<file path="config.mk">
export PLATFORM = ihp-sg13g2
export DESIGN_NAME = uart_fifo
export DESIGN_NICKNAME = d
export VERILOG_FILES = /design/src/rtl/uart_fifo.sv
export SDC_FILE = /design/constraint.sdc
export NUM_CORES = 1
export LEC_CHECK = 0
export ABC_AREA = 1
export BUFFER_PORTS_ARGS = -buffer_cell sg13g2_buf_2
export CAP_MARGIN = 30
export CORE_MARGIN = 20
export CORE_UTILIZATION = 30
export DETAILED_ROUTE_END_ITERATION = 10
export MAX_ROUTING_LAYER = Metal4
export PLACE_DENSITY = 0.54
export SLEW_MARGIN = 15
export SYNTH_ARGS = -nofsm -noshare
export SYNTH_HDL_FRONTEND = slang
export SYNTH_SLANG_ARGS = --single-unit
</file>
<file path="constraint.sdc">
create_clock -name clk -period 2.7 [get_ports clk]
set_input_delay 0.135 -clock clk [delete_from_list [all_inputs] [get_ports clk]]
set_output_delay 0.135 -clock clk [all_outputs]
set_load 0.005 [all_outputs]
</file>
<file path="src/rtl/uart_fifo.sv">
// Memory-mapped UART with TX/RX FIFOs, optional parity, 1/2 stop bits,
// sticky W1C error flags and a registered level interrupt.
module uart_fifo #(
    parameter int unsigned DATA_BITS    = 8,
    parameter int unsigned FIFO_DEPTH   = 16,
    parameter int unsigned DEFAULT_BAUD = 433
) (
    input  logic        clk,
    input  logic        rst_n,
    input  logic        we,
    input  logic        re,
    input  logic [2:0]  reg_num,
    input  logic [31:0] wd,
    output logic [31:0] rd,
    input  logic        rx,
    output logic        tx,
    output logic        irq
);
    localparam int unsigned AW       = $clog2(FIFO_DEPTH);
    localparam logic [AW:0] LVL_FULL = (AW+1)'(FIFO_DEPTH);
    localparam logic [3:0]  LAST_BIT = 4'(DATA_BITS - 1);

    typedef enum logic [2:0] {S_IDLE, S_START, S_DATA, S_PARITY, S_STOP} state_t;

    logic [7:0]  r_ctrl;
    logic [15:0] r_baud;
    logic        r_rx_ovr, r_frm_err, r_par_err, r_tx_ovf, r_irq;

    logic [DATA_BITS-1:0] r_tx_mem [FIFO_DEPTH];
    logic [DATA_BITS-1:0] r_rx_mem [FIFO_DEPTH];
    logic [AW-1:0] r_tx_wp, r_tx_rp, r_rx_wp, r_rx_rp;
    logic [AW:0]   r_tx_lvl, r_rx_lvl;

    state_t               r_tx_state, r_rx_state;
    logic                 r_tx, r_tx_par, r_tx_pen, r_tx_stop2, r_tx_stop_more;
    logic [15:0]          r_tx_cnt, r_tx_baud, r_rx_cnt, r_rx_baud, r_rx_half;
    logic [3:0]           r_tx_bit, r_rx_bit;
    logic [DATA_BITS-1:0] r_tx_shift, r_rx_shift;
    logic                 r_rx_s1, r_rx_s2, r_rx_prev, r_rx_pen, r_rx_podd;

    logic        w_rd_en, w_wr_stat, w_wr_tdr;
    logic        w_tx_full, w_tx_busy, w_tx_tick, w_tx_pop, w_tx_push, w_tx_ovf_set;
    logic        w_rx_full, w_rx_tick, w_rx_fall, w_rx_done, w_rx_pop, w_rx_push;
    logic        w_rx_ovr_set, w_par_set, w_frm_set;
    logic [15:0] w_baud_eff;
    logic [DATA_BITS-1:0] w_tx_head, w_rx_head;
    logic [31:0] w_stat, w_rd_val;
    logic        w_unused;

    assign w_unused     = ^wd[31:16];
    assign w_rd_en      = re && !we;
    assign w_wr_stat    = we && (reg_num == 3'd1);
    assign w_wr_tdr     = we && (reg_num == 3'd3);
    assign w_baud_eff   = (r_baud < 16'd3) ? 16'd3 : r_baud;

    assign w_tx_head    = r_tx_mem[r_tx_rp];
    assign w_tx_full    = (r_tx_lvl == LVL_FULL);
    assign w_tx_busy    = (r_tx_state != S_IDLE);
    assign w_tx_tick    = (r_tx_cnt == r_tx_baud);
    // A pop either starts a frame from IDLE or chains straight out of the last stop bit.
    assign w_tx_pop     = r_ctrl[0] && (r_tx_lvl != '0) &&
                          ((r_tx_state == S_IDLE) ||
                           ((r_tx_state == S_STOP) && w_tx_tick && !r_tx_stop_more));
    assign w_tx_push    = w_wr_tdr && (!w_tx_full || w_tx_pop);
    assign w_tx_ovf_set = w_wr_tdr && w_tx_full && !w_tx_pop;

    assign w_rx_head    = r_rx_mem[r_rx_rp];
    assign w_rx_full    = (r_rx_lvl == LVL_FULL);
    assign w_rx_tick    = (r_rx_cnt == r_rx_baud);
    assign w_rx_fall    = r_rx_prev && !r_rx_s2;
    assign w_rx_done    = (r_rx_state == S_STOP) && w_rx_tick;
    assign w_rx_pop     = w_rd_en && (reg_num == 3'd4) && (r_rx_lvl != '0);
    assign w_rx_push    = w_rx_done && (!w_rx_full || w_rx_pop);
    assign w_rx_ovr_set = w_rx_done && w_rx_full && !w_rx_pop;
    assign w_par_set    = (r_rx_state == S_PARITY) && w_rx_tick &&
                          (r_rx_s2 != ((^r_rx_shift) ^ r_rx_podd));
    assign w_frm_set    = w_rx_done && !r_rx_s2;

    assign tx  = r_tx;
    assign irq = r_irq;

    always_comb begin
        w_stat        = '0;
        w_stat[0]     = w_tx_full;
        w_stat[1]     = w_tx_busy;
        w_stat[2]     = (r_tx_lvl == '0);
        w_stat[3]     = (r_rx_lvl != '0);
        w_stat[4]     = w_rx_full;
        w_stat[5]     = r_rx_ovr;
        w_stat[6]     = r_frm_err;
        w_stat[7]     = r_par_err;
        w_stat[8]     = r_tx_ovf;
        w_stat[23:16] = 8'(r_rx_lvl);
        w_stat[31:24] = 8'(r_tx_lvl);
    end

    always_comb begin
        w_rd_val = '0;
        case (reg_num)
            3'd0:    w_rd_val = {24'd0, r_ctrl};
            3'd1:    w_rd_val = w_stat;
            3'd2:    w_rd_val = {16'd0, r_baud};
            3'd4:    w_rd_val = (r_rx_lvl != '0) ? 32'(w_rx_head) : '0;
            default: w_rd_val = '0;
        endcase
    end

    always_ff @(posedge clk) begin
        if (w_tx_push) r_tx_mem[r_tx_wp] <= wd[DATA_BITS-1:0];
        if (w_rx_push) r_rx_mem[r_rx_wp] <= r_rx_shift;
    end

    always_ff @(posedge clk or negedge rst_n) begin
        if (!rst_n) begin
            r_ctrl    <= '0;
            r_baud    <= 16'(DEFAULT_BAUD);
            rd        <= '0;
            r_irq     <= 1'b0;
            r_rx_ovr  <= 1'b0;
            r_frm_err <= 1'b0;
            r_par_err <= 1'b0;
            r_tx_ovf  <= 1'b0;
            r_tx_wp   <= '0;
            r_tx_rp   <= '0;
            r_tx_lvl  <= '0;
            r_rx_wp   <= '0;
            r_rx_rp   <= '0;
            r_rx_lvl  <= '0;
        end else begin
            if (we && reg_num == 3'd0) r_ctrl <= wd[7:0];
            if (we && reg_num == 3'd2) r_baud <= wd[15:0];
            if (w_rd_en) rd <= w_rd_val;
            // Sticky flags: a set in the same cycle as a W1C clear wins.
            r_rx_ovr  <= w_rx_ovr_set | (r_rx_ovr  & ~(w_wr_stat & wd[5]));
            r_frm_err <= w_frm_set    | (r_frm_err & ~(w_wr_stat & wd[6]));
            r_par_err <= w_par_set    | (r_par_err & ~(w_wr_stat & wd[7]));
            r_tx_ovf  <= w_tx_ovf_set | (r_tx_ovf  & ~(w_wr_stat & wd[8]));
            r_irq     <= (r_ctrl[5] & w_stat[3]) | (r_ctrl[6] & w_stat[2] & ~w_tx_busy) |
                         (r_ctrl[7] & (|w_stat[8:5]));
            if (w_tx_push) r_tx_wp <= r_tx_wp + 1'b1;
            if (w_tx_pop)  r_tx_rp <= r_tx_rp + 1'b1;
            if (w_tx_push && !w_tx_pop) r_tx_lvl <= r_tx_lvl + 1'b1;
            else if (!w_tx_push && w_tx_pop) r_tx_lvl <= r_tx_lvl - 1'b1;
            if (w_rx_push) r_rx_wp <= r_rx_wp + 1'b1;
            if (w_rx_pop)  r_rx_rp <= r_rx_rp + 1'b1;
            if (w_rx_push && !w_rx_pop) r_rx_lvl <= r_rx_lvl + 1'b1;
            else if (!w_rx_push && w_rx_pop) r_rx_lvl <= r_rx_lvl - 1'b1;
        end
    end

    // Frame format and bit period are latched when a frame starts.
    always_ff @(posedge clk or negedge rst_n) begin
        if (!rst_n) begin
            r_tx_state     <= S_IDLE;
            r_tx           <= 1'b1;
            r_tx_cnt       <= '0;
            r_tx_baud      <= '0;
            r_tx_bit       <= '0;
            r_tx_shift     <= '0;
            r_tx_par       <= 1'b0;
            r_tx_pen       <= 1'b0;
            r_tx_stop2     <= 1'b0;
            r_tx_stop_more <= 1'b0;
        end else if (w_tx_pop) begin
            r_tx_state <= S_START;
            r_tx       <= 1'b0;
            r_tx_cnt   <= '0;
            r_tx_baud  <= w_baud_eff;
            r_tx_shift <= w_tx_head;
            r_tx_par   <= (^w_tx_head) ^ r_ctrl[3];
            r_tx_pen   <= r_ctrl[2];
            r_tx_stop2 <= r_ctrl[4];
        end else if (r_tx_state != S_IDLE) begin
            if (!w_tx_tick) begin
                r_tx_cnt <= r_tx_cnt + 1'b1;
            end else begin
                r_tx_cnt <= '0;
                case (r_tx_state)
                    S_START: begin
                        r_tx_state <= S_DATA;
                        r_tx       <= r_tx_shift[0];
                        r_tx_bit   <= '0;
                    end
                    S_DATA: begin
                        if (r_tx_bit == LAST_BIT) begin
                            r_tx_state     <= r_tx_pen ? S_PARITY : S_STOP;
                            r_tx           <= r_tx_pen ? r_tx_par : 1'b1;
                            r_tx_stop_more <= r_tx_stop2;
                        end else begin
                            r_tx_shift <= r_tx_shift >> 1;
                            r_tx       <= r_tx_shift[1];
                            r_tx_bit   <= r_tx_bit + 1'b1;
                        end
                    end
                    S_PARITY: begin
                        r_tx_state     <= S_STOP;
                        r_tx           <= 1'b1;
                        r_tx_stop_more <= r_tx_stop2;
                    end
                    S_STOP: begin
                        if (r_tx_stop_more) r_tx_stop_more <= 1'b0;
                        else                r_tx_state     <= S_IDLE;
                        r_tx <= 1'b1;
                    end
                    default: begin
                        r_tx_state <= S_IDLE;
                        r_tx       <= 1'b1;
                    end
                endcase
            end
        end
    end

    always_ff @(posedge clk or negedge rst_n) begin
        if (!rst_n) begin
            r_rx_s1    <= 1'b1;
            r_rx_s2    <= 1'b1;
            r_rx_prev  <= 1'b1;
            r_rx_state <= S_IDLE;
            r_rx_cnt   <= '0;
            r_rx_baud  <= '0;
            r_rx_half  <= '0;
            r_rx_bit   <= '0;
            r_rx_shift <= '0;
            r_rx_pen   <= 1'b0;
            r_rx_podd  <= 1'b0;
        end else begin
            r_rx_s1   <= rx;
            r_rx_s2   <= r_rx_s1;
            r_rx_prev <= r_rx_s2;
            case (r_rx_state)
                S_IDLE: begin
                    if (r_ctrl[1] && w_rx_fall) begin
                        r_rx_state <= S_START;
                        r_rx_cnt   <= '0;
                        r_rx_baud  <= w_baud_eff;
                        r_rx_half  <= 16'(({1'b0, w_baud_eff} + 17'd1) >> 1);
                        r_rx_pen   <= r_ctrl[2];
                        r_rx_podd  <= r_ctrl[3];
                    end
                end
                S_START: begin
                    if (r_rx_cnt == r_rx_half) begin
                        r_rx_state <= r_rx_s2 ? S_IDLE : S_DATA;
                        r_rx_cnt   <= '0;
                        r_rx_bit   <= '0;
                    end else begin
                        r_rx_cnt <= r_rx_cnt + 1'b1;
                    end
                end
                S_DATA: begin
                    if (w_rx_tick) begin
                        r_rx_cnt   <= '0;
                        r_rx_shift <= {r_rx_s2, r_rx_shift[DATA_BITS-1:1]};
                        if (r_rx_bit == LAST_BIT) r_rx_state <= r_rx_pen ? S_PARITY : S_STOP;
                        else                      r_rx_bit   <= r_rx_bit + 1'b1;
                    end else begin
                        r_rx_cnt <= r_rx_cnt + 1'b1;
                    end
                end
                S_PARITY: begin
                    if (w_rx_tick) begin
                        r_rx_cnt   <= '0;
                        r_rx_state <= S_STOP;
                    end else begin
                        r_rx_cnt <= r_rx_cnt + 1'b1;
                    end
                end
                S_STOP: begin
                    if (w_rx_tick) r_rx_state <= S_IDLE;
                    else           r_rx_cnt   <= r_rx_cnt + 1'b1;
                end
                default: r_rx_state <= S_IDLE;
            endcase
        end
    end
endmodule

</file>
==> run metrics, run 1 <==
result of the run=finished with violations; failing checks=max-fanout violations; critical path class=reg -> reg; switch share=24.4%; portion of total power attributed to the clock network=29.6%; detailed-route wire length=82200 um; reg2reg setup slack=390 ps; leading cell types in the layout, fill and taps excluded=sg13g2_nand2_1, sg13g2_dfrbpq_1, sg13g2_o21ai_1, sg13g2_tiehi, sg13g2_buf_1; most common cell after layout, fill and taps aside=sg13g2_nand2_1; buffers added on ports=51; number of max-slew violations in the final report=0; Pre-Repair DR Iteration Count=4; number of fill cells in the layout=8579; slew of the pin with the lowest slew margin=514 ps; GRT Overall Usage=8.90%; H-tree depth=4; worst setup margin=395 ps; clock tree from TritonCTS=built; remaining design rule violation count=0; Yosys reg bits=457; reg-to-reg startpoint=r_rx_cnt[14]$_DFFE_PN0P_; starting utilization of the core area=30.4%; weighted congestion reported at the end of routability-driven placement=0.560; Hold Path End=r_ctrl[5]$_DFFE_PN0P_; fraction of layout instances using a drive strength above 1=6.79%; Cell Rows=96; antenna violations before repair=0; beginning of the worst hold path=we; WP buf/inv=2; I/O pin count=74; worst-case vdd ir drop=13.1 mV; Max Buffers Root-to-Sink=3; kind of cell adding the most delay to the critical path=simple AND/OR/NAND/NOR gates; capturing element type of the critical path=register; RSZ-0062 raised after global routing=false; Max Freq=434 MHz; pin count of the biggest net entering global routing=17; via count of the first global-routing pass=18056; Setup Slack @ Placement=374 ps; Crit Path Max Fanout=8; Internal Power=16.8 mW; clk sinks=457; Die Wd=408 um; core area=133000 um2; critical path required time=2900 ps; TAP cells=0; endpoint of the lowest-slack register-to-register path=r_rx_mem[8][2]$_DFFE_PP_; clock-pin slew reported for the worst setup and hold paths after clock tree synthesis=20 ps; Critical Path Start Type=register; final critical-path required period=2310 ps; most used routing layer=Metal2; CTS buffer count=75; Metal3 routing resource usage after global routing=11.3%; sequential element share of the synthesized area=55.1%; PD cells=479 nW/um2; latest clock arrival within the worst-skew pair=340 ps; dominant cell type by count on the critical path=sg13g2_nand2_1; Final #Nets=2966; vias post-DR=17289; worst reg2reg path depth=11; top cells by area in the synthesized netlist=sg13g2_dfrbpq_1, sg13g2_o21ai_1, sg13g2_nand2_1, sg13g2_a21oi_1, sg13g2_nor2_1; relative area change from synthesis to final layout=14.4%; crit-path cells=xor2_1, nor4_1, nand4_1, nor3_2, nand2_1, inv_2, nand2_1, nor2_2, nand2_1, buf_1, o21ai_1; final setup violation count=0; clock tree skew after final layout=20.9 ps; clock tree root driver cell=sg13g2_buf_16; Seq pwr share=52.0%; antenna viol nets, final=0; critical path arrival=2510 ps; setup total negative slack=0 ps; Leak Pwr=5660 nW; normalized max-slew margin=79.5%; diode count=0; final cycle utilization of the critical path=85.4%; biggest cell delay along the critical path=320 ps; Critical-path top delay cell=sg13g2_nand4_1; Metal2 routing resource usage after global routing=14.8%; total placed instance area=42500 um2; GRT Metal4 Usage=0.0504%; Wirelength per Cell=28.0 um; total power=22.2 mW; cell area after synthesis=40600 um2; height of the die=408 um; total net switching power=5.42 mW; average instance area after synthesis=16.2 um2; Detailed Place HPWL=62000 um; Cell variety after synth=41; wire length of the first global-routing pass=125000 um; worst min-delay path class=in -> reg; post-detailed-route via-to-cell ratio=5.90; Fin. Hold Viols=0; DR iter-0 viols=630; count of cells resized by post-cts repair=0; aggregate global routing overflow=0; Max-cap violations=0; overall die area=166000 um2; proportion of power drawn by combinational gates=18.4%; yosys warns=1; number of max-fanout violations in the final report=1; WHS Path Cells=3; Final Cell Area=46400 um2; synthesized instance count=2511; cell type with the highest aggregate area in the netlist=sg13g2_dfrbpq_1; area share of the largest cell type after synthesis=55.1%
[tightest hold or removal path: cells and delay by family]
kind,cells,cell delay [ps]
buf+inv,1,90
compound gates,1,60
simple gates,1,80
[metrics by stage]
stage | hold slack (ps) | utilization [%] | cells
6_report | 70.3 | 34.8 | 2932
5_1_grt | 36.3 | 34.8 | 2932
3_3_place_gp | 187 | 31.9 | 2836
4_1_cts | 2.82 | 34.8 | 2932
3_5_place_dp | 188 | 31.9 | 2836
2_1_floorplan | 184 | - | 2771
[area by class of cell]
type                       instances  area, um2  area share (%)
sequential                       457      22400            48.2
multi-input combinational       1656      15000            32.3
clock buffer                      82       3720            8.01
timing repair buffer             306       2450            5.29
tie                              262       1900            4.09
inverter                         168        989            2.13
clock inverter                     1       5.44          0.0117
[synth_stat cells]
cell type        number
sg13g2_inv_1        151
sg13g2_nand4_1       13
sg13g2_nor2_2        18
sg13g2_xnor2_1       55
sg13g2_mux2_1        10
sg13g2_and4_1         1
sg13g2_o21ai_1      420
sg13g2_inv_4          9
sg13g2_inv_2          7
sg13g2_a22oi_1       43
sg13g2_or2_1          2
sg13g2_buf_16         1
sg13g2_nor4_1         5
sg13g2_dfrbpq_1     457
sg13g2_inv_8          1
sg13g2_a21oi_2        3
sg13g2_and3_1         2
sg13g2_a221oi_1      33
sg13g2_nand3b_1       1
sg13g2_or4_1          1
sg13g2_a21oi_1      110
sg13g2_buf_8         14
sg13g2_nor2_1       132
sg13g2_nor2b_1       21
sg13g2_buf_4         28
sg13g2_nand3_1       93
sg13g2_nand2b_2       1
sg13g2_nor3_2         6
sg13g2_nor3_1        57
sg13g2_tiehi          1
sg13g2_nor2b_2        1
sg13g2_or3_1          7
sg13g2_buf_1        130
sg13g2_and2_1         7
sg13g2_nand2_2        7
sg13g2_buf_2         55
sg13g2_xor2_1        25
sg13g2_a21o_1        23
sg13g2_nand2b_1      88
sg13g2_tielo          1
sg13g2_nand2_1      471
[logic make-up (layout without fill, tap and decap cells)]
kind of cell | Yosys count | in the layout | synth area share (%)
other | 2 | 262 | 0.0357
buffers and inverters | 396 | 557 | 7.91
muxes | 10 | 10 | 0.447
and+or+nand+nor | 934 | 934 | 18.6
DFF | 457 | 457 | 55.1
AOI/OAI and AO/OA | 632 | 632 | 15.0
xor gates and xnor gates | 80 | 80 | 2.86
[worst max path at each step]
stage,start,to,depth (start not counted)
after floorplan,r_baud[2]$_DFFE_PN0P_,r_rx_half[14]$_DFFE_PN0P_,17
after detailed placement,r_rx_cnt[0]$_DFFE_PN0P_,r_rx_lvl[4]$_DFFE_PN0P_,13
after global placement,r_tx_rp[0]$_DFFE_PN0P_,r_tx_par$_DFFE_PN0P_,15
final,r_rx_cnt[14]$_DFFE_PN0P_,r_rx_mem[8][2]$_DFFE_PP_,11
after CTS,r_rx_cnt[14]$_DFFE_PN0P_,r_rx_mem[12][0]$_DFFE_PP_,11
after global routing,r_rx_cnt[14]$_DFFE_PN0P_,r_rx_mem[13][5]$_DFFE_PP_,11
[power groups by stage]
stage / clock (mW) / combinational, mW / sequential (mW)
global route: 6.94 / 4.66 / 11.7
detailed placement: 0 / 4.09 / 11.6
finish: 6.58 / 4.10 / 11.6
CTS: 6.67 / 4.12 / 11.6
floorplan: 0 / 3.10 / 11.3
global placement: 0 / 4.06 / 11.6
[timing repair]
action / in CTS / in global routing
hold buffers: 13 / 0
setup buffers: 0 / 0
endpoints found under the hold margin: 13 / 0
[layer usage]
metal | routed length (um) | vias up
Metal5 | 0 | -
Metal4 | 1220 | 0
Metal3 | 39500 | 175
Metal2 | 41400 | 7913
Metal1 | - | 9201
[flip-flops by register name, summed over array words and instances (netlist names), 5 cells and up]
register	count
r_rx_baud	16
r_baud	16
r_tx_lvl	5
r_rx_mem	128
r_rx_shift	8
r_tx_shift	8
rd	26
r_tx_cnt	16
r_rx_lvl	5
r_rx_half	16
r_tx_baud	16
r_ctrl	8
r_tx_mem	128
r_rx_cnt	16
(Power assumes the default switching activity.)
==> inputs of run 2 (changes only) <==
Settings changed: ABC_AREA 1 to unset, REMOVE_ABC_BUFFERS set to 1.
==> run 2 against run 1 <==
  * The flow still finishes with violations (max-fanout violations)
  * Flip-flop and latch count did not move
  * Critical path depth did not move
  * Non-clock buffer count fell by 62
  * Sequential power barely moved
  * Combinational power fell by 2%
  * Clock-buffer cell count did not move
  * Via count fell by 21%
  * Power fell by 0.30%
  * First-iteration DRC count fell by 13%
  * Core utilization fell by 0.33 points
  * Area after synthesis rose by 0.27%
  * Critical endpoint is now r_rx_cnt[12]$_DFFE_PN0P_
  * Largest cell class unchanged
  * Largest power group unchanged
==> run metrics, run 2 <==
result of the run=finished with violations; failing checks=max-fanout violations; Final Cell Area=46100 um2 (-0.83%); reg-to-reg startpoint=r_rx_cnt[9]$_DFFE_PN0P_; remaining design rule violation count=0 (unchanged); overall die area=167000 um2 (+0.25%); height of the die=408 um (+0.12%); CTS buffer count=75 (unchanged); average instance area after synthesis=22.4 um2 (+39%); sequential element share of the synthesized area=55.0% (-0.15 points); normalized max-slew margin=70.3% (-9.2 points); PD cells=481 nW/um2 (+0.53%); setup total negative slack=0 ps (unchanged); leading cell types in the layout, fill and taps excluded=sg13g2_dfrbpq_1, sg13g2_mux2_1, sg13g2_tiehi, sg13g2_buf_1, sg13g2_o21ai_1; Synth top cells by count=sg13g2_dfrbpq_1, sg13g2_mux2_1, sg13g2_o21ai_1; clock tree from TritonCTS=built; clock tree skew after final layout=20.7 ps (-0.207 ps); capturing element type of the critical path=register; biggest cell delay along the critical path=270 ps (-50 ps); fraction of synthesized cell area in xor and xnor cells=3.92% (+1.1 points); core area=134000 um2 (+0.13%); antenna violations before repair=0 (unchanged); most common cell after layout, fill and taps aside=sg13g2_dfrbpq_1; basic-gate share of the synthesized area counting and, or, nand and nor cells=8.02% (-11 points); Max Freq=432 MHz (-0.50%); DRT Metal2 WL=37800 um (-8.9%); RSZ-0062 raised after global routing=false; GRT Overall Usage=8.02% (-0.88 points); slew of the pin with the lowest slew margin=745 ps (+232 ps); final cycle utilization of the critical path=85.8% (+0.43 points); Metal3 routed WL=35100 um (-11%); Detailed Place HPWL=55400 um (-11%); largest family of logic cells by synthesized area=multiplexers; post-synthesis mux area share=21.8% (+21 points); Cell Rows=96 (unchanged); latest clock arrival within the worst-skew pair=340 ps (about the same); share of the synthesized area in compound gates (AO/OA/AOI/OAI)=4.76% (-10 points); Yosys reg bits=457 (unchanged); antenna viol nets, final=0 (unchanged); Metal4 layer wire length in the routed design=887 um (-27%); total placed instance area=42100 um2 (-1.1%); top cells by area in the synthesized netlist=sg13g2_dfrbpq_1, sg13g2_mux2_1, sg13g2_mux4_1, sg13g2_o21ai_1, sg13g2_xnor2_1; crit-path cells=xor2_1, nor4_1, nand4_1, buf_1, buf_1, a221oi_1, buf_1, buf_1, nor2_1, o21ai_1, o21ai_1; beginning of the worst hold path=reg_num[0]; most common cell in the synthesized netlist=sg13g2_dfrbpq_1; most common flop cell mapped by yosys=sg13g2_dfrbpq_1; vias post-DR=13641 (-21%); Post-CTS Hold Buffers=16 (+3); final setup violation count=0 (unchanged); critical path class=reg -> reg; cell type with the highest aggregate area in the netlist=sg13g2_dfrbpq_1; critical path required time=2910 ps (about the same); Die Wd=408 um (+0.12%); post-detailed-route via-to-cell ratio=6.27 (+6.3%); final critical-path required period=2320 ps (+11.5 ps); clock-pin slew reported for the worst setup and hold paths after clock tree synthesis=20 ps (about the same); relative area change from synthesis to final layout=13.1%; Max-cap violations=0 (unchanged); Worst Setup SP=r_rx_cnt[9]$_DFFE_PN0P_; register cell area after layout=22400 um2 (unchanged); number of max-fanout violations in the final report=1 (unchanged); synthesized instance count=1817 (-28%); count of cells resized by post-cts repair=0 (unchanged); DR iter-0 viols=551 (-13%); worst-case vdd ir drop=6.52 mV (-50%); worst setup margin=383 ps (-11.5 ps); weighted congestion reported at the end of routability-driven placement=0.580 (+3.5%); Setup Slack @ Placement=309 ps (-64.4 ps); Critical Path Start Type=register; starting utilization of the core area=30.5% (+0.043 points); diode count=0 (unchanged); detailed-route wire length=73700 um (-10%); Max Buffers Root-to-Sink=3 (unchanged); TAP cells=0 (unchanged); top flop regs=r_rx_mem: 128 flops, r_tx_mem: 128 flops, rd: 26 flops; Final #Nets=2210 (-25%); Pre-Repair DR Iteration Count=5 (+1); number of max-slew violations in the final report=0 (unchanged); number of fill cells in the layout=8203 (-4.4%); critical path arrival=2530 ps (+20 ps); cell area after synthesis=40700 um2 (+0.27%); fraction of layout instances using a drive strength above 1=8.23% (+1.4 points); H-tree depth=4 (unchanged); Crit Path Max Fanout=8 (unchanged); area share of the largest cell type after synthesis=55.0% (-0.15 points); via count of the first global-routing pass=15184 (-16%); wire length of the first global-routing pass=112000 um (-9.8%); yosys warns=1 (unchanged); clk sinks=457 (unchanged); Critical-path top delay cell=sg13g2_nor4_1; I/O pin count=74 (unchanged); pin count of the biggest net entering global routing=17 (unchanged); Fin. Hold Viols=0 (unchanged); dominant cell type by count on the critical path=sg13g2_buf_1; aggregate global routing overflow=0 (unchanged); Wirelength per Cell=33.9 um (+21%); buffers added on ports=51 (unchanged); worst min-delay path class=in -> reg; post-CTS setup buffer count=0 (unchanged); Leak Pwr=5770 nW (+1.9%); Cell variety after synth=41 (unchanged); clock tree root driver cell=sg13g2_buf_16; area used by multi-input combinational logic=15700 um2 (+4.7%)
==> run 2: cell count changes after synthesis, sizes merged, moves of 84 or more <==
cell	previous run	this run
nand2	478	119
mux2	10	324
inv	168	54
o21ai	420	126
nor2	150	66
==> run 2: kinds of logic after synthesis <==
group / count (synthesis)
xor gates and xnor gates: 110
and+or+nand+nor: 362
buffers and inverters: 282
muxes: 403
AOI/OAI and AO/OA: 201
DFF: 457
other: 2
==> run 2: area by class of cell <==
type | count | area share, %
Clock inverter | 1 | 0.0118
Multi-Input combinational cell | 1076 | 34.1
Sequential cell | 457 | 48.6
Tie cell | 262 | 4.13
Inverter | 54 | 0.654
Timing Repair Buffer | 244 | 4.47
Clock buffer | 82 | 8.07
==> run 2: routing by layer <==
metal	GRT usage [%]	vias up	part of all wire (%)
Metal3	10.1	134	48
Metal4	0.0377	0	1.2
Metal5	-	-	0
Metal2	13.4	6313	51
Metal1	-	7194	-
==> run 2: critical path, delay by kind of cell (launching register included) <==
family	cells	cell delay, ps
buffers and inverters	4	800
and+or+nand+nor	3	600
AOI/OAI and AO/OA	3	410
DFF	1	240
xor gates and xnor gates	1	130
==> run 2: where the power goes <==
group	total, mW	switching [mW]	internal, mW
clock	6.54	2.13	4.41
sequential	11.6	0.733	10.9
combinational	4.00	1.70	2.30
==> run 2: per-stage QoR <==
| stage | total power, mW | hold WS, ps | instances | util (%) |
|---|---|---|---|---|
| after global placement | 15.6 | 187 | 2076 | 31.5 |
| after CTS | 22.3 | 9.28 | 2175 | 34.5 |
| after detailed placement | 15.7 | 186 | 2076 | 31.5 |
| final | 22.2 | 112 | 2176 | 34.5 |
| after floorplan | 14.7 | 184 | 1849 | - |
| after global routing | 23.0 | 32.5 | 2176 | 34.5 |
==> run 2: path summary, 6_finish.rpt <==
kind | to | depth (start not counted) | slack (ps)
min in group asynchronous | r_rx_baud[14]$_DFFE_PN0P_ | 2 | 190
min reg2reg | r_rx_s2$_DFF_PN1_ | 0 | 190
max reg2reg | r_rx_cnt[12]$_DFFE_PN0P_ | 11 | 380
max | r_rx_cnt[12]$_DFFE_PN0P_ | 11 | 380
max in group asynchronous | r_rx_half[4]$_DFFE_PN0P_ | 5 | 1830
min | rd[4]$_DFFE_PN0P_ | 4 | 110
==> inputs of run 3 (changes only) <==
Settings changed: SETUP_SLACK_MARGIN set to 0.4.
==> run 3 against run 2 <==
  * The flow still finishes with violations (max-fanout violations)
  * Core utilization rose by 0.099 points
  * Hold slack improved by 1.2 ps
  * Critical path depth fell by 1
  * Via count rose by 0.51%
  * Highest routed layer unchanged
  * Power rose by 0.17%
  * Largest cell class unchanged
  * Clock power barely moved
==> run metrics, run 3 (synthesis gave the netlist of run 2 again) <==
result of the run=finished with violations; failing checks=max-fanout violations; Max-cap violations=0 (unchanged); number of max-slew violations in the final report=0 (unchanged); Worst Setup SP=r_tx_cnt[5]$_DFFE_PN0P_; worst min-delay path class=in -> reg; DRT Metal2 WL=38000 um (+0.68%); total net switching power=4.58 mW (+0.35%); top flop regs=r_rx_mem: 128 flops, r_tx_mem: 128 flops, rd: 26 flops; WP buf/inv=2 (-2); critical path arrival=2350 ps (-180 ps); worst setup margin=568 ps (+185 ps); critical path class=reg -> reg; height of the die=408 um (unchanged); clock tree from TritonCTS=built; number of max-fanout violations in the final report=1 (unchanged); RSZ-0062 raised after global routing=false; total power=22.2 mW (+0.17%); final cycle utilization of the critical path=79.0% (-6.9 points); critical path required time=2910 ps (about the same); biggest cell delay along the critical path=260 ps (about the same); Detailed Place HPWL=55400 um (unchanged); capturing element type of the critical path=register; fraction of layout instances using a drive strength above 1=8.64% (+0.42 points); Max Freq=469 MHz (+8.7%); H-tree depth=4 (unchanged); starting utilization of the core area=30.5% (unchanged); cell depth of the worst setup path=10 (-1); tightest hold margin=113 ps (+1.25 ps); TAP cells=0 (unchanged); detailed-route wire length=74000 um (+0.32%); proportion of power drawn by combinational gates=18.1% (about the same); aggregate global routing overflow=0 (unchanged); latest clock arrival within the worst-skew pair=340 ps (about the same); clock tree skew after final layout=20.2 ps (-0.507 ps); Wirelength per Cell=33.8 um (-0.18%); diode count=0 (unchanged); overall die area=167000 um2 (unchanged); DR iter-0 viols=620 (+13%); top metal layer carrying routed signals=Metal4; Crit Path Max Fanout=8 (unchanged); portion of total power attributed to the clock network=29.5% (about the same); Pre-Repair DR Iteration Count=4 (-1); last element of the critical path=r_tx_mem[12][5]$_DFFE_PP_; vias post-DR=13710 (+0.51%); via count of the first global-routing pass=15182 (-0.013%); setup total negative slack=0 ps (unchanged); GRT Overall Usage=8.02% (about the same); final critical-path required period=2130 ps (-185 ps); most common cell after layout, fill and taps aside=sg13g2_dfrbpq_1; post-detailed-route via-to-cell ratio=6.27 (about the same); Metal4 layer wire length in the routed design=798 um (-10%); remaining design rule violation count=0 (unchanged); clk sinks=457 (unchanged); Final #Nets=2221 (+0.50%); worst reg2reg path depth=10 (-1); core area=134000 um2 (unchanged); Metal3 routed WL=35200 um (+0.20%); weighted congestion reported at the end of routability-driven placement=0.580 (unchanged); dominant cell type by count on the critical path=sg13g2_a21oi_2; normalized max-slew margin=71.7% (+1.4 points); Max Buffers Root-to-Sink=3 (unchanged); slew of the pin with the lowest slew margin=710 ps (-35.5 ps); antenna violations before repair=0 (unchanged); wire length of the first global-routing pass=112000 um (about the same); clock tree root driver cell=sg13g2_buf_16; kind of cell adding the most delay to the critical path=simple AND/OR/NAND/NOR gates; utilization after layout=34.6% (+0.099 points); Critical Path Start Type=register; Fin. Hold Viols=0 (unchanged); Die Wd=408 um (unchanged); pin count of the biggest net entering global routing=17 (unchanged); crit-path cells=xnor2_1, nand4_1, nor4_2, buf_2, a21oi_2, a21oi_2, and3_2, nand3_1, buf_1, mux2_1; Cell Rows=96 (unchanged); Critical-path top delay cell=sg13g2_buf_1; switch share=20.6% (+0.036 points); relative area change from synthesis to final layout=13.5%; reg-to-reg startpoint=r_tx_cnt[5]$_DFFE_PN0P_; PD cells=481 nW/um2 (-0.11%); CTS buffer count=75 (unchanged); reg2reg setup slack=570 ps (+190 ps); Seq pwr share=52.4% (about the same); leading cell types in the layout, fill and taps excluded=sg13g2_dfrbpq_1, sg13g2_mux2_1, sg13g2_tiehi, sg13g2_buf_1, sg13g2_o21ai_1; Internal Power=17.6 mW (+0.13%); clock-pin slew reported for the worst setup and hold paths after clock tree synthesis=20 ps (about the same); final setup violation count=0 (unchanged); worst-case vdd ir drop=7.46 mV (+14%); endpoint of the lowest-slack register-to-register path=r_tx_mem[12][5]$_DFFE_PP_; Leak Pwr=5760 nW (-0.13%); antenna viol nets, final=0 (unchanged); Setup Slack @ Placement=309 ps (unchanged); I/O pin count=74 (unchanged); buffers added on ports=51 (unchanged)
==> run 3: layout make-up <==
| class | instances | area [um2] |
|---|---|---|
| clock inverter | 1 | 5.44 |
| sequential | 457 | 22400 |
| timing repair buffer | 255 | 2180 |
| clock buffer | 82 | 3720 |
| fill | 8202 | 87400 |
| multi-input combinational | 1076 | 15700 |
| inverter | 54 | 301 |
| tie | 262 | 1900 |
==> run 3: routing by layer <==
metal | vias up | GRT usage [%]
Metal1 | 7221 | -
Metal2 | 6345 | 13.4
Metal3 | 144 | 10.1
Metal4 | 0 | 0.0377
Metal5 | - | -
==> run 3: worst min-delay path by stage <==
stage	from	to	slack [ps]	cells past startpoint
floorplan	r_rx_s1$_DFF_PN1_	r_rx_s2$_DFF_PN1_	180	0
global placement	r_rx_s1$_DFF_PN1_	r_rx_s2$_DFF_PN1_	190	0
detailed placement	r_rx_s1$_DFF_PN1_	r_rx_s2$_DFF_PN1_	190	0
CTS	reg_num[2]	rd[4]$_DFFE_PN0P_	9	4
global route	reg_num[0]	rd[4]$_DFFE_PN0P_	30	4
finish	reg_num[0]	rd[4]$_DFFE_PN0P_	110	4
==> run 3: repair_timing <==
| item | in CTS | in global routing |
|---|---|---|
| resized for setup | 1 | 6 |
| hold buffers | 16 | 1 |
| setup endpoints to repair | 88 | 180 |
| endpoints found under the hold margin | 29 | 1 |
| pin swaps | 1 | 7 |
| setup buffers | 0 | 11 |
==> run 3: tightest hold or removal path, cell delays in order <==
cell,delay [ps]
sg13g2_buf_2,70
sg13g2_o21ai_1,70
sg13g2_a22oi_1,80
sg13g2_o21ai_1,60
==> run 3: power groups by stage <==
stage / clock [mW] / sequential, mW / combinational [mW]
4_1_cts: 6.63 / 11.7 / 4.03
5_1_grt: 6.88 / 11.8 / 4.38
3_5_place_dp: 0 / 11.7 / 3.99
3_3_place_gp: 0 / 11.7 / 3.95
6_report: 6.56 / 11.6 / 4.03
2_1_floorplan: 0 / 11.7 / 2.98
==> run 3: through the flow <==
step                      area [um2]  std cells
after global placement         42100       2076
final                          46200       2187
after global routing           46200       2187
after CTS                      46100       2175
after floorplan                40300       1849
after detailed placement       42100       2076
